File: config.mk
export PLATFORM = asap7
export DESIGN_NAME = uart_reg_rx
export DESIGN_NICKNAME = d
export VERILOG_FILES = /design/src/rtl/uart_reg_rx.sv
export SDC_FILE = /design/constraint.sdc
export NUM_CORES = 1
export LEC_CHECK = 0
export ABC_AREA = 1
export BUFFER_PORTS_ARGS = -buffer_cell BUFx2_ASAP7_75t_R
export CORE_MARGIN = 2
export CORE_UTILIZATION = 45
export CORNER = TC
export CTS_CLUSTER_DIAMETER = 40
export CTS_CLUSTER_SIZE = 25
export DETAILED_ROUTE_END_ITERATION = 12
export GPL_ROUTABILITY_DRIVEN = 0
export GPL_TIMING_DRIVEN = 1
export PLACE_DENSITY = 0.74
export SYNTH_ARGS = -nofsm -noshare
export SYNTH_HDL_FRONTEND = slang
export SYNTH_SLANG_ARGS = --single-unit
File: constraint.sdc
# times in ps, capacitances in fF
create_clock -name clk -period 260 [get_ports clk]
set_clock_uncertainty 5 [all_clocks]
set_input_delay 26 -clock clk [delete_from_list [all_inputs] [get_ports clk]]
set_output_delay 26 -clock clk [all_outputs]
set_load 0.5 [all_outputs]
File: src/rtl/uart_reg_rx.sv
// Oversampling serial register-write receiver: frames start/payload/[parity]/stop
// and turns each good frame into a bank-select update or a banked register write.
module uart_reg_rx #(
  parameter int OVERSAMPLE = 5,
  parameter int ADDR_W     = 3,
  parameter int DATA_W     = 4,
  parameter int BANK_W     = 2,
  parameter int PARITY_EN  = 0,
  parameter int PARITY_ODD = 0
) (
  input  logic                     clk,
  input  logic                     rst,
  input  logic                     rx,
  output logic                     out_valid,
  input  logic                     out_ready,
  output logic [BANK_W+ADDR_W-1:0] out_addr,
  output logic [DATA_W-1:0]        out_data,
  output logic [BANK_W-1:0]        bank_sel,
  output logic                     busy,
  output logic                     frame_err,
  output logic                     parity_err,
  output logic                     overrun
);
  localparam int N  = DATA_W + ADDR_W + 1;
  localparam int TW = $clog2(OVERSAMPLE);
  localparam int BW = $clog2(N + 1);

  localparam logic [TW-1:0] TICK_MID = TW'(OVERSAMPLE / 2);
  localparam logic [TW-1:0] TICK_END = TW'(OVERSAMPLE - 1);
  localparam logic [BW-1:0] LAST_BIT = BW'(N - 1);

  localparam logic [2:0] IDLE   = 3'd0;
  localparam logic [2:0] START  = 3'd1;
  localparam logic [2:0] DATA   = 3'd2;
  localparam logic [2:0] PARITY = 3'd3;
  localparam logic [2:0] STOP   = 3'd4;

  logic          rx_s1, rx_s2, rx_s3;
  logic [2:0]    state;
  logic [TW-1:0] tick;
  logic [BW-1:0] bitcnt;
  logic [N-1:0]  shreg;
  logic          perr;

  logic fall, sample_end, stop_done, frame_ok, flag, load_ok;

  assign fall       = rx_s3 & ~rx_s2;
  assign sample_end = (tick == TICK_END);
  assign stop_done  = (state == STOP) && sample_end;
  assign frame_ok   = stop_done & rx_s2 & ~perr;
  assign flag       = shreg[N-1];
  assign load_ok    = frame_ok & ~flag & (~out_valid | out_ready);
  assign busy       = (state != IDLE);

  always_ff @(posedge clk) begin
    if (rst) begin
      rx_s1      <= 1'b1;
      rx_s2      <= 1'b1;
      rx_s3      <= 1'b1;
      state      <= IDLE;
      tick       <= '0;
      bitcnt     <= '0;
      shreg      <= '0;
      perr       <= 1'b0;
      out_valid  <= 1'b0;
      out_addr   <= '0;
      out_data   <= '0;
      bank_sel   <= '0;
      frame_err  <= 1'b0;
      parity_err <= 1'b0;
      overrun    <= 1'b0;
    end else begin
      rx_s1      <= rx;
      rx_s2      <= rx_s1;
      rx_s3      <= rx_s2;
      frame_err  <= 1'b0;
      parity_err <= 1'b0;
      overrun    <= 1'b0;

      case (state)
        IDLE: begin
          tick   <= '0;
          bitcnt <= '0;
          perr   <= 1'b0;
          if (fall) state <= START;
        end
        START: begin
          // A start bit that is high again by mid-bit was only a glitch.
          if (tick == TICK_MID) begin
            tick  <= '0;
            state <= rx_s2 ? IDLE : DATA;
          end else tick <= tick + 1'b1;
        end
        DATA: begin
          if (sample_end) begin
            tick   <= '0;
            shreg  <= {rx_s2, shreg[N-1:1]};
            bitcnt <= bitcnt + 1'b1;
            if (bitcnt == LAST_BIT) state <= (PARITY_EN != 0) ? PARITY : STOP;
          end else tick <= tick + 1'b1;
        end
        PARITY: begin
          if (sample_end) begin
            tick  <= '0;
            perr  <= ((^shreg) ^ rx_s2) != 1'(PARITY_ODD);
            state <= STOP;
          end else tick <= tick + 1'b1;
        end
        STOP: begin
          // Back to IDLE at mid-stop so the next start edge is not missed.
          if (sample_end) begin
            tick  <= '0;
            state <= IDLE;
          end else tick <= tick + 1'b1;
        end
        default: state <= IDLE;
      endcase

      if (stop_done && !rx_s2) frame_err <= 1'b1;
      if (stop_done && rx_s2 && perr) parity_err <= 1'b1;
      if (frame_ok && flag) bank_sel <= shreg[BANK_W-1:0];

      if (frame_ok && !flag && out_valid && !out_ready) overrun <= 1'b1;

      if (load_ok) begin
        out_valid <= 1'b1;
        out_addr  <= {bank_sel, shreg[DATA_W+ADDR_W-1:DATA_W]};
        out_data  <= shreg[DATA_W-1:0];
      end else if (out_valid && out_ready) begin
        out_valid <= 1'b0;
      end
    end
  end
endmodule

---- After elaboration in Yosys (flattened, before gate mapping) ----
Cells that the tools add are included.
storage, ports and cells
  bits in registers ....................... 37
  word-level logic and storage cells ...... 85
  bits of input ports ..................... 4
operators by class
  eq/ne operators ......................... 13
  bitwise logic cells ..................... 11
  muxes and demuxes ....................... 20
  reductions and logical operators ........ 24
  add/sub/neg operators ................... 2
operator list
  kind                                                             count
  3-bit two-way mux                                                8
  3-bit one-hot mux with 5 select lines                            1
  2-bit != test, second input constant                             6
  3-bit by 2-bit == test with 1-bit output, second input constant  3
  1-bit logical AND                                                9
  3-bit one-hot mux with 3 select lines                            1
  4-bit one-hot mux with 2 select lines                            1
  8-bit parity                                                     1
  3-bit == test, second input constant                             2
  1-bit two-way mux                                                6
  2-bit AND reduction                                              3
  6-bit AND reduction                                              1
  2-bit nonzero test                                               3
  3-bit nonzero test                                               2
  1-bit bitwise AND                                                5
  4-bit by 1-bit adder with 4-bit output, second input constant    1
  4-bit by 3-bit == test with 1-bit output, second input constant  1
  4-bit two-way mux                                                1
  1-bit inverter                                                   4
  3-bit by 1-bit adder with 3-bit output, second input constant    1
  3-bit by 1-bit == test with 1-bit output, second input constant  1
  1-bit zero test                                                  3
  3-bit zero test                                                  1
  3-bit OR reduction                                               1
  other kinds (4)                                                  4

---- Longest topological paths before layout ----
Gate-level depths: netlist (run 1).
  word-level depth ........................ 8
  depth in mapped cells ................... 8
  mapped depth without buffers ............ 8

---- Worst setup path before layout (run 1) ----
OpenSTA, ideal clock, no wires.
  path kind ............................... register -> register
  from .................................... register state[1]
  to ...................................... register out_addr[0]
  data arrival time ....................... 216.8 ps
  stages on the path, launching flop included .. 8
  period minus slack after synthesis ...... 243.2 ps
  setup slack ............................. 16.8 ps
  buffers on the path ..................... 0
  setup time .............................. 21.5 ps
  data required time ...................... 233.5 ps
  cell sequence ........................... DFFHQNx1 > NAND2x2 > NOR2x2 > NAND2x2 > NOR2x2 > NAND3x2 > OAI21x1 > AOI21x1
between the ends
  cells in the longest elaborated chain, start to end .. 6
RTL lines
  item                            line  RTL
  from (decl)                     39    logic [2:0] state;
  from (signal assigned)          91    state <= rx_s2 ? IDLE : DATA;
  from (signal assigned)          99    if (bitcnt == LAST_BIT) state <= (PARITY_EN != 0) ? PARITY : STOP;
  3-bit == test                   49    assign stop_done = (state == STOP) && sample_end;
  1-bit logical AND               49
  1-bit bitwise AND (2 in a row)  50    assign frame_ok = stop_done & rx_s2 & ~perr;
  1-bit bitwise AND (2 in a row)  52    assign load_ok = frame_ok & ~flag & (~out_valid | out_ready);
  to (signal assigned)            127   out_addr <= {bank_sel, shreg[DATA_W+ADDR_W-1:DATA_W]};
  to (decl)                       16    output logic [BANK_W+ADDR_W-1:0] out_addr,
No other way between the ends.
A chain may end at the register's enable or synchronous reset.

---- Worst setup path in the final report (run 1) ----
  from .................................... register tick[0]
  to ...................................... register out_addr[3]
between the ends
  cells in the longest elaborated chain, start to end .. 6
RTL lines
  item                            line  RTL
  from (decl)                     40    logic [TW-1:0] tick;
  from (signal assigned)          92    end else tick <= tick + 1'b1;
  from (signal assigned)          100   end else tick <= tick + 1'b1;
  from (signal assigned)          107   end else tick <= tick + 1'b1;
  3-bit == test                   48    assign sample_end = (tick == TICK_END);
  1-bit logical AND               49
  1-bit bitwise AND (2 in a row)  50
  1-bit bitwise AND (2 in a row)  52
No other way between the ends.

==> impl_metrics.tcl, run 1 <==
set metrics [dict create \
    run_status "finished clean" \
    final_period_minus_worst_setup_slack_ps 257 \
    synth.ff_latch_count 37 \
    clock_tree.buffer_depth 2 \
    cts_num_sinks 37 \
    max-slew-margin-rel 0.561 \
    critical_path.max_fanout 6 \
    htree_num_levels 2 \
    routed_via_density 5.82 \
    rr_startpoint "tick[0]" \
    clock_latency_ps 54 \
    report.power.total_mw 0.368 \
    cts_made_buffers 5 \
    post-place-cells 306 \
    fmaxAchievable_mhz 3890 \
    fin_crit_sh 0.988 \
    grt_overflow 0 \
    min_from "rst" \
    p_leak_nw 35.2 \
    area_growth_pct 19.6 \
    timing_worst_setup_path_type "register to register" \
    final_core_utilization 0.565 \
    floorplan.die.width_um 12.1 \
    timing.hold.worst.class "input port to register" \
    boundaryPins 20 \
    combined_global_route_utilization_of_all_metal_layers 0.0399 \
    core.rowCount 29 \
    cp-end-kind "register" \
    vias 1887 \
    die_y_um 12.1 \
    firstDrtPassIters 4 \
    worstSetupStartpointType "register" \
    commonest_cells_after_routing_fill_and_taps_aside "39 x INVx1, 36 x DFFHQNx1, 27 x BUFx2, 20 x NAND2x1, 20 x OAI21x1" \
    max-cap-violations 0 \
    synth_cell_types 29 \
    m4WireLength_um 32 \
    routed-wl-m3_um 234 \
    finish_stage_setup_viols 0 \
    final-hold-violation-count 0 \
    top_layer_in_use "M5" \
    synth_sequential_area_ratio 0.363 \
    timing.reg2reg.setup_slack_ps 3 \
    grt_first_pass_wirelength_um 792 \
    detail_route.drc_violations 0 \
    place_hpwl_um 350 \
    antenna_violating_nets_post_route 0 \
    number_of_global_route_vias_before_repair 1797 \
    arrival_time_worst_endpoint_ps 305 \
    maxSlewViolCount 0 \
    tritoncts "done" \
    synth_area_um2 29.8 \
    synthesis.area_per_instance_um2 0.131 \
    fin_hold_ws_ps 8.59 \
    synthesized_instance_count 227 \
    rsz_0062_raised_after_global_routing "yes" \
    nets 269 \
    core_um2 63.0 \
    num_antenna_cells 0 \
    initial_core_utilization 0.472 \
    path_clk_slew_ps 39 \
    maximum_number_of_pins_on_one_net_before_global_route_repair 22 \
    detail_route.wirelength.m2_um 194 \
    power.ir.vdd_worst_v 0.00329 \
    wirelength_um 471 \
    cp_data_required_time_ps 308 \
    cts.root.buffer_cell "BUFx2" \
    synth_fp_nets 231 \
    worst_setup_path_startpoint "tick[0]" \
    totalNegativeSetupSlack_ps 0 \
    power_per_cell_area_nw_per_um2 10300 \
    drt-wirelength-per-cell_um 1.45 \
    detail_route.iter0.violations 39 \
    port_buffers 19 \
    finish.cell_count_without_fillers 324 \
    most_common_cell_after_layout_fill_and_taps_aside "INVx1" \
    ys_warn_count 1 \
    drive_gt1_frac 0.357 \
    design.die.area_um2 147 \
    worst_slew_pin_slew_ps 140 \
]
[layout make-up]
class	count	area, µm²
Inverter	42	1.88
Multi-Input combinational cell	140	16.9
Tap cell	58	1.69
Fill cell	358	27.4
Timing Repair Buffer	39	3.15
Clock buffer	8	1.21
Sequential cell	37	10.8
[per-layer routing]
layer  global-route usage  vias to the layer above
M1                      -                      798
M3                 0.0774                       61
M6                      0                        0
M7                      0                        -
M5                 0.0123                        0
M4                 0.0147                       14
M2                 0.0896                     1014
[worst paths after layout]
path | depth (start not counted) | end
worst max-delay path | 8 | out_addr[3]
worst min-delay path | 3 | out_addr[4]
worst max register to register | 8 | out_addr[3]
worst min register to register | 1 | rx_s2
[per-stage QoR]
stage,setup WS (ps),area (µm²)
finish,3.23,35.6
global route,-6.35,35.6
CTS,2.31,34.7
detailed placement,6.08,33.1
global placement,8.86,33.1
floorplan,16.8,29.8
[kinds of logic (layout without fill, tap and decap cells)]
| logic type | after synthesis | count (layout) | share of synthesized area |
|---|---|---|---|
| AO/OA/AOI/OAI | 53 | 53 | 0.203 |
| XOR/XNOR | 10 | 10 | 0.0539 |
| buffers and inverters | 51 | 89 | 0.0897 |
| AND/OR/NAND/NOR | 76 | 77 | 0.291 |
| flip-flops | 37 | 37 | 0.363 |
[sequential cells by signal (all words and copies together), names as in the netlist, 2 cells and up]
name and count:
bank_sel 2, bitcnt 4, out_addr 5, out_data 4, shreg 8, state 3
tick 3
[synth_stat cells, drive strengths merged]
cell type	n	area, µm²
AND2	6	0.525
AND3	8	0.831
AND4	1	0.102
AO21	3	0.262
AOI21	17	1.98
BUF	9	0.787
DFFHQN	37	10.8
INV	42	1.88
NAND2	24	2.33
NAND3	16	2.70
NOR2	16	1.63
NOR3	1	0.160
OA21	3	0.306
OA211	10	1.17
OAI21	20	2.33
OR2	1	0.0875
OR3	2	0.175
OR4	1	0.102
XNOR2	3	0.481
XOR2	7	1.12
[where the power goes]
part           internal (mW)  total [mW]  switching (mW)
clock                 0.0897       0.150          0.0599
sequential             0.170       0.173         0.00260
combinational         0.0194      0.0456          0.0262
[repair_timing]
item | CTS | global route
cloned | 0 | 2
gates resized for setup | 1 | 3
setup buffers | 4 | 3
endpoints found under the setup margin | 1 | 13
hold buffers | 1 | 1
endpoints found under the hold margin | 1 | 1
pin swaps | 0 | 6
[worst max-delay path, cell delays in order, from the launching register on]
cell and delay, ps:
DFFHQNx1 72, NAND2x2 23, NOR2x2 24, BUFx3 29, NAND3x1 14, NOR3x1 21, BUFx2 34, NAND3x1 18
AOI21x1 14
No activity file was read; power rests on OpenSTA's default activity.
==> run 2, diff against run 1 <==
--- a/config.mk
+++ b/config.mk
@@ -7,6 +7,8 @@
 export LEC_CHECK = 0
 export ABC_AREA = 1
 export BUFFER_PORTS_ARGS = -buffer_cell BUFx2_ASAP7_75t_R
+export CELL_PAD_IN_SITES_DETAIL_PLACEMENT = 1
+export CELL_PAD_IN_SITES_GLOBAL_PLACEMENT = 1
 export CORE_MARGIN = 2
 export CORE_UTILIZATION = 45
 export CORNER = TC
@@ -15,7 +17,7 @@
 export DETAILED_ROUTE_END_ITERATION = 12
 export GPL_ROUTABILITY_DRIVEN = 0
 export GPL_TIMING_DRIVEN = 1
-export PLACE_DENSITY = 0.74
+export PLACE_DENSITY = 0.87
 export SYNTH_ARGS = -nofsm -noshare
 export SYNTH_HDL_FRONTEND = slang
 export SYNTH_SLANG_ARGS = --single-unit
==> impl_metrics.tcl, run 2 (synthesized netlist as in run 1, its figures left out) <==
set metrics [dict create \
    vias 1917 \
    grt_overflow 0 \
    m4WireLength_um 34 \
    cts.root.buffer_cell "BUFx2" \
    arrival_time_worst_endpoint_ps 288 \
    clock_tree.buffer_depth 2 \
    max-slew-margin-rel 0.617 \
    final-hold-violation-count 0 \
    dp_slack_ps 6.46 \
    design.die.area_um2 147 \
    maximum_number_of_pins_on_one_net_before_global_route_repair 16 \
    core_um2 63.0 \
    place_hpwl_um 393 \
    fin_area_um2 35.7 \
    rsz_0062_raised_after_global_routing "yes" \
    final_period_minus_worst_setup_slack_ps 254 \
    combined_global_route_utilization_of_all_metal_layers 0.0442 \
    setup_slack_ps 6.22 \
    detail_route.iter0.violations 26 \
    commonest_cells_after_routing_fill_and_taps_aside "39 x INVx1, 37 x DFFHQNx1, 26 x BUFx2, 20 x NAND2x1, 20 x OAI21x1" \
    totalNegativeSetupSlack_ps 0 \
    place_area_um2 33.4 \
    routed-wl-m3_um 259 \
    boundaryPins 20 \
    detail_route.wirelength.m2_um 220 \
    p_leak_nw 36.1 \
    cp_data_required_time_ps 294 \
    detail_route.drc_violations 0 \
    critical_path.max_stage_delay_ps 71 \
    floorplan.die.width_um 12.1 \
    finish_stage_setup_viols 0 \
    cts_num_sinks 37 \
    max-cap-violations 0 \
    firstDrtPassIters 3 \
    cts_made_buffers 5 \
    path_clk_slew_ps 36 \
    worst_slew_pin_slew_ps 122 \
    cpMaxStageDelayCell "DFFHQNx1" \
    antenna_violating_nets_post_route 0 \
    power_per_cell_area_nw_per_um2 10400 \
    area_growth_pct 20.1 \
    power.ir.vdd_worst_v 0.00268 \
    drt-wirelength-per-cell_um 1.61 \
    maxSlewViolCount 0 \
    number_of_global_route_vias_before_repair 1864 \
    core.rowCount 29 \
    drive_gt1_frac 0.354 \
    whs_path_depth 3 \
    fin_crit_sh 0.976 \
    fmaxAchievable_mhz 3940 \
    initial_core_utilization 0.472 \
    die_y_um 12.1 \
    most_common_cell_after_layout_fill_and_taps_aside "INVx1" \
    port_buffers 19 \
    cp-end-kind "register" \
    wirelength_um 525 \
    worstSetupStartpointType "register" \
    grt_first_pass_wirelength_um 868 \
    reg_top3 "shreg (8), out_addr (5)" \
    timing_worst_setup_path_type "register to register" \
    depth_of_the_most_critical_reg_to_reg_path 7 \
    critical_path.max_fanout 7 \
    fill_cells 452 \
    num_antenna_cells 0 \
    critical_path.cell_chain "NAND2x2 -> NOR2x2 -> NAND2x2 -> NOR2x2 -> NAND3x2 -> OAI21x1 -> AOI21x1" \
    clock_latency_ps 54 \
    routed_via_density 5.88 \
    tritoncts "done" \
    htree_num_levels 2 \
    nets 271 \
    max_flop_register "shreg" \
    timing.hold.worst.class "input port to register" \
    run_status "finished clean" \
    largest_register_ffs 8 \
]
==> run 2: per-stage QoR <==
stage               instances  hold slack, ps  power, mW  utilization
floorplan                 227            31.1      0.214            -
global placement          308            41.1      0.223        0.530
detailed placement        308            41.5      0.223        0.530
CTS                       322            8.42      0.371        0.557
global route              326            6.88      0.382        0.567
finish                    326            9.31      0.373        0.567
==> run 2: final cells by class <==
| class | instances | area [µm²] | area share |
|---|---|---|---|
| sequential | 37 | 10.8 | 0.302 |
| tap | 58 | 1.69 | 0.0473 |
| multi-input combinational | 140 | 16.7 | 0.466 |
| timing repair buffer | 41 | 3.51 | 0.0983 |
| clock buffer | 8 | 1.21 | 0.0339 |
| inverter | 42 | 1.88 | 0.0526 |
==> run 2: final timing paths <==
kind | from | end | slack, ps
worst max-delay path | tick[0] | out_addr[0] | 6
worst min register to register | rx_s1 | rx_s2 | 40
worst min-delay path | rst | out_addr[2] | 9
worst max register to register | tick[0] | out_addr[0] | 6
==> run 2: timing repair <==
action	4_1_cts	5_1_grt
pin swaps	0	2
setup endpoints to repair	10	10
gates resized for setup	0	3
setup buffers	4	3
cloned	0	1
hold buffers	2	0
endpoints found under the hold margin	1	0
==> run 2: layer usage <==
| metal | part of all wire | global-route usage | up-vias |
|---|---|---|---|
| M6 | 0 | 0 | 0 |
| M2 | 0.42 | 0.0930 | 1045 |
| M1 | - | - | 803 |
| M5 | 0.021 | 0.0137 | 0 |
| M4 | 0.065 | 0.0155 | 13 |
| M3 | 0.49 | 0.0919 | 56 |
| M7 | 0 | 0 | - |
==> run 2: worst max-delay path: cells and delay by family, from the launching register on <==
family           cells  cell delay, ps
AO/OA/AOI/OAI        2              30
AND/OR/NAND/NOR      5             129
flip-flops           1              71
==> run 2: power by group <==
group / internal, mW / total, mW / switching, mW
combinational: 0.0231 / 0.0517 / 0.0285
sequential: 0.170 / 0.173 / 0.00231
clock: 0.0897 / 0.149 / 0.0590
==> run 3, diff against run 2 <==
--- a/config.mk
+++ b/config.mk
@@ -5,7 +5,6 @@
 export SDC_FILE = /design/constraint.sdc
 export NUM_CORES = 1
 export LEC_CHECK = 0
-export ABC_AREA = 1
 export BUFFER_PORTS_ARGS = -buffer_cell BUFx2_ASAP7_75t_R
 export CELL_PAD_IN_SITES_DETAIL_PLACEMENT = 1
 export CELL_PAD_IN_SITES_GLOBAL_PLACEMENT = 1
==> impl_metrics.tcl, run 3 <==
set metrics [dict create \
    maxSlewViolCount 0 \
    whs_path_depth 3 \
    final-hold-violation-count 0 \
    detail_route.iter0.violations 69 \
    synth.ff_latch_count 37 \
    critical_path.cell_chain "BUFx3 -> NAND2x1 -> OR2x2 -> BUFx2" \
    fin_crit_sh 0.959 \
    boundaryPins 20 \
    grt_overflow 0 \
    vias 1645 \
    synth_area_um2 26.1 \
    nets 230 \
    final_period_minus_worst_setup_slack_ps 249 \
    cell_internal_pwr_mw 0.284 \
    cts_num_sinks 37 \
    switching_share 0.232 \
    number_of_global_route_vias_before_repair 1614 \
    commonest_cells_after_routing_fill_and_taps_aside "37 x DFFHQNx1, 32 x INVx1, 27 x NAND2x1, 26 x BUFx2, 22 x OA211x2" \
    area_growth_pct 16.2 \
    report.power.total_mw 0.371 \
    cts_made_buffers 5 \
    ys_top_cells_by_count "37 x DFFHQNx1, 32 x INVx1, 27 x NAND2x1" \
    combined_global_route_utilization_of_all_metal_layers 0.0430 \
    synth_cell_types 31 \
    power_per_cell_area_nw_per_um2 12200 \
    depth_of_the_most_critical_reg_to_reg_path 6 \
    path_clk_slew_ps 36 \
    design.die.area_um2 135 \
    grt_first_pass_wirelength_um 754 \
    htree_num_levels 2 \
    drt-wirelength-per-cell_um 1.58 \
    path_delay_family "flip-flops" \
    num_antenna_cells 0 \
    cpMaxStageDelayCell "DFFHQNx1" \
    drive_gt1_frac 0.414 \
    firstDrtPassIters 3 \
    synthesized_instance_count 197 \
    crit_cells 4 \
    synthesis.area_per_instance_um2 0.132 \
    reg_top3 "shreg (8), out_addr (5)" \
    core.rowCount 27 \
    most_common_cell_after_layout_fill_and_taps_aside "DFFHQNx1" \
    finish_stage_setup_viols 0 \
    combPwrFrac 0.131 \
    cp-end-kind "output pin" \
    fmaxAchievable_mhz 4010 \
    multi_input_area_um2 12.7 \
    post-place-cells 270 \
    timing_worst_setup_path_type "register to output pin" \
    cp_data_required_time_ps 229 \
    max-cap-violations 0 \
    timing.hold.worst.class "input port to register" \
    post_cts.resized_instances 0 \
    post-synth-top-area-fraction 0.413 \
    setup_slack_ps 10.6 \
    max_flop_register "shreg" \
    ys_warn_count 1 \
    netlist_top_cells_area "DFFHQNx1 41%, OA211x2 9.8%, NAND2x1 9.1%, XNOR2x2 5.5%, INVx1 5.4%" \
    netSwitchingPower_mw 0.0862 \
    p_leak_nw 30.9 \
    core_um2 55.1 \
    detail_route.drc_violations 0 \
    die_y_um 11.6 \
    postSynth.topFlopCell "DFFHQNx1" \
    floorplan.die.width_um 11.6 \
    initial_core_utilization 0.474 \
    synth_top_area_cell "DFFHQNx1" \
    dp_slack_ps 19.4 \
    share_clk_of_total_power 0.400 \
    worst_slew_pin_slew_ps 90.2 \
    cts.root.buffer_cell "BUFx2" \
    synth-async-reset-ratio 0 \
    path_buf_inv 2 \
    antenna_violating_nets_post_route 0 \
    finish.cell_count_without_fillers 281 \
    clock_tree.buffer_depth 2 \
    run_status "finished clean" \
    power.ir.vdd_worst_v 0.00325 \
    synth_sequential_area_ratio 0.413 \
    maximum_number_of_pins_on_one_net_before_global_route_repair 22 \
    place_hpwl_um 342 \
    worstSetupStartpointType "register" \
    tritoncts "done" \
    sequential_cell_area_um2 10.8 \
    arrival_time_worst_endpoint_ps 218 \
    largest_register_ffs 8 \
    clock_latency_ps 54 \
    most_used_standard_cell_by_instance_count_after_synthesis "DFFHQNx1" \
    critical_path.max_fanout 6 \
    max-slew-margin-rel 0.718 \
    synth_fp_nets 201 \
    routed_via_density 5.85 \
    wirelength_um 443 \
    critical_path.max_stage_delay_ps 59 \
    fill_cells 403 \
    port_buffers 19 \
    seq_power_share 0.469 \
]
## run 3: cell count changes after synthesis, moves of 6 or more
cell,previous run,this run
OAI21x1,20,0
AOI21x1,17,2
NAND3x1,15,1
OA211x2,10,22
INVx1,39,32
NAND2x1,20,27
AO21x1,3,9
NOR2x1,12,6
OR3x1,2,8
XNOR2x2,3,9
XOR2x2,7,1
## run 3: area by class of cell
type	count	area share
tap	54	0.0519
timing repair buffer	32	0.0841
clock buffer	8	0.0399
sequential	37	0.356
inverter	33	0.0490
multi-input combinational	117	0.419
## run 3: logic make-up after synthesis
family	after synthesis	synth area share
xor+xnor	10	0.0615
simple gates	69	0.262
compound gates	38	0.164
flops	37	0.413
buf+inv	43	0.0994
## run 3: final timing paths
check	startpoint	endpoint	slack, ps
min reg2reg	rx_s1	rx_s2	42
min	rst	bitcnt[3]	1
max	state[2]	busy	11
max reg2reg	tick[2]	out_addr[0]	14
## run 3: stage by stage
stage / TNS, ps / hold WS, ps / util / instance area [µm²]
after global placement: 0 / 43.0 / 0.524 / 28.9
final: 0 / 0.995 / 0.550 / 30.3
after CTS: 0 / 0.651 / 0.549 / 30.2
after floorplan: 0 / 31.1 / - / 26.1
after global routing: -0.196 / 0.223 / 0.550 / 30.3
after detailed placement: 0 / 43.1 / 0.524 / 28.9
## run 3: power groups by stage
stage	clock network (mW)	registers (mW)	logic (mW)
after floorplan	0	0.182	0.0413
after global placement	0	0.182	0.0447
after detailed placement	0	0.182	0.0452
after CTS	0.149	0.175	0.0459
after global routing	0.154	0.174	0.0508
final	0.148	0.174	0.0484
## run 3: per-layer routing
layer  track usage  wire length [µm]
M2          0.0949               189
M3          0.0819               213
M4          0.0188                27
M5          0.0139                13
M6               0                 0
M7               0                 0
## run 3: tightest hold or removal path: cells and delay by family
family,cells,cell delay (ps)
buf+inv,2,41
compound gates,1,11
## run 3: repair_timing
action                                 in CTS  in global routing
hold buffers                                2                  0
setup buffers                               0                  1
endpoints found under the hold margin       1                  0
setup endpoints to repair                   0                  1
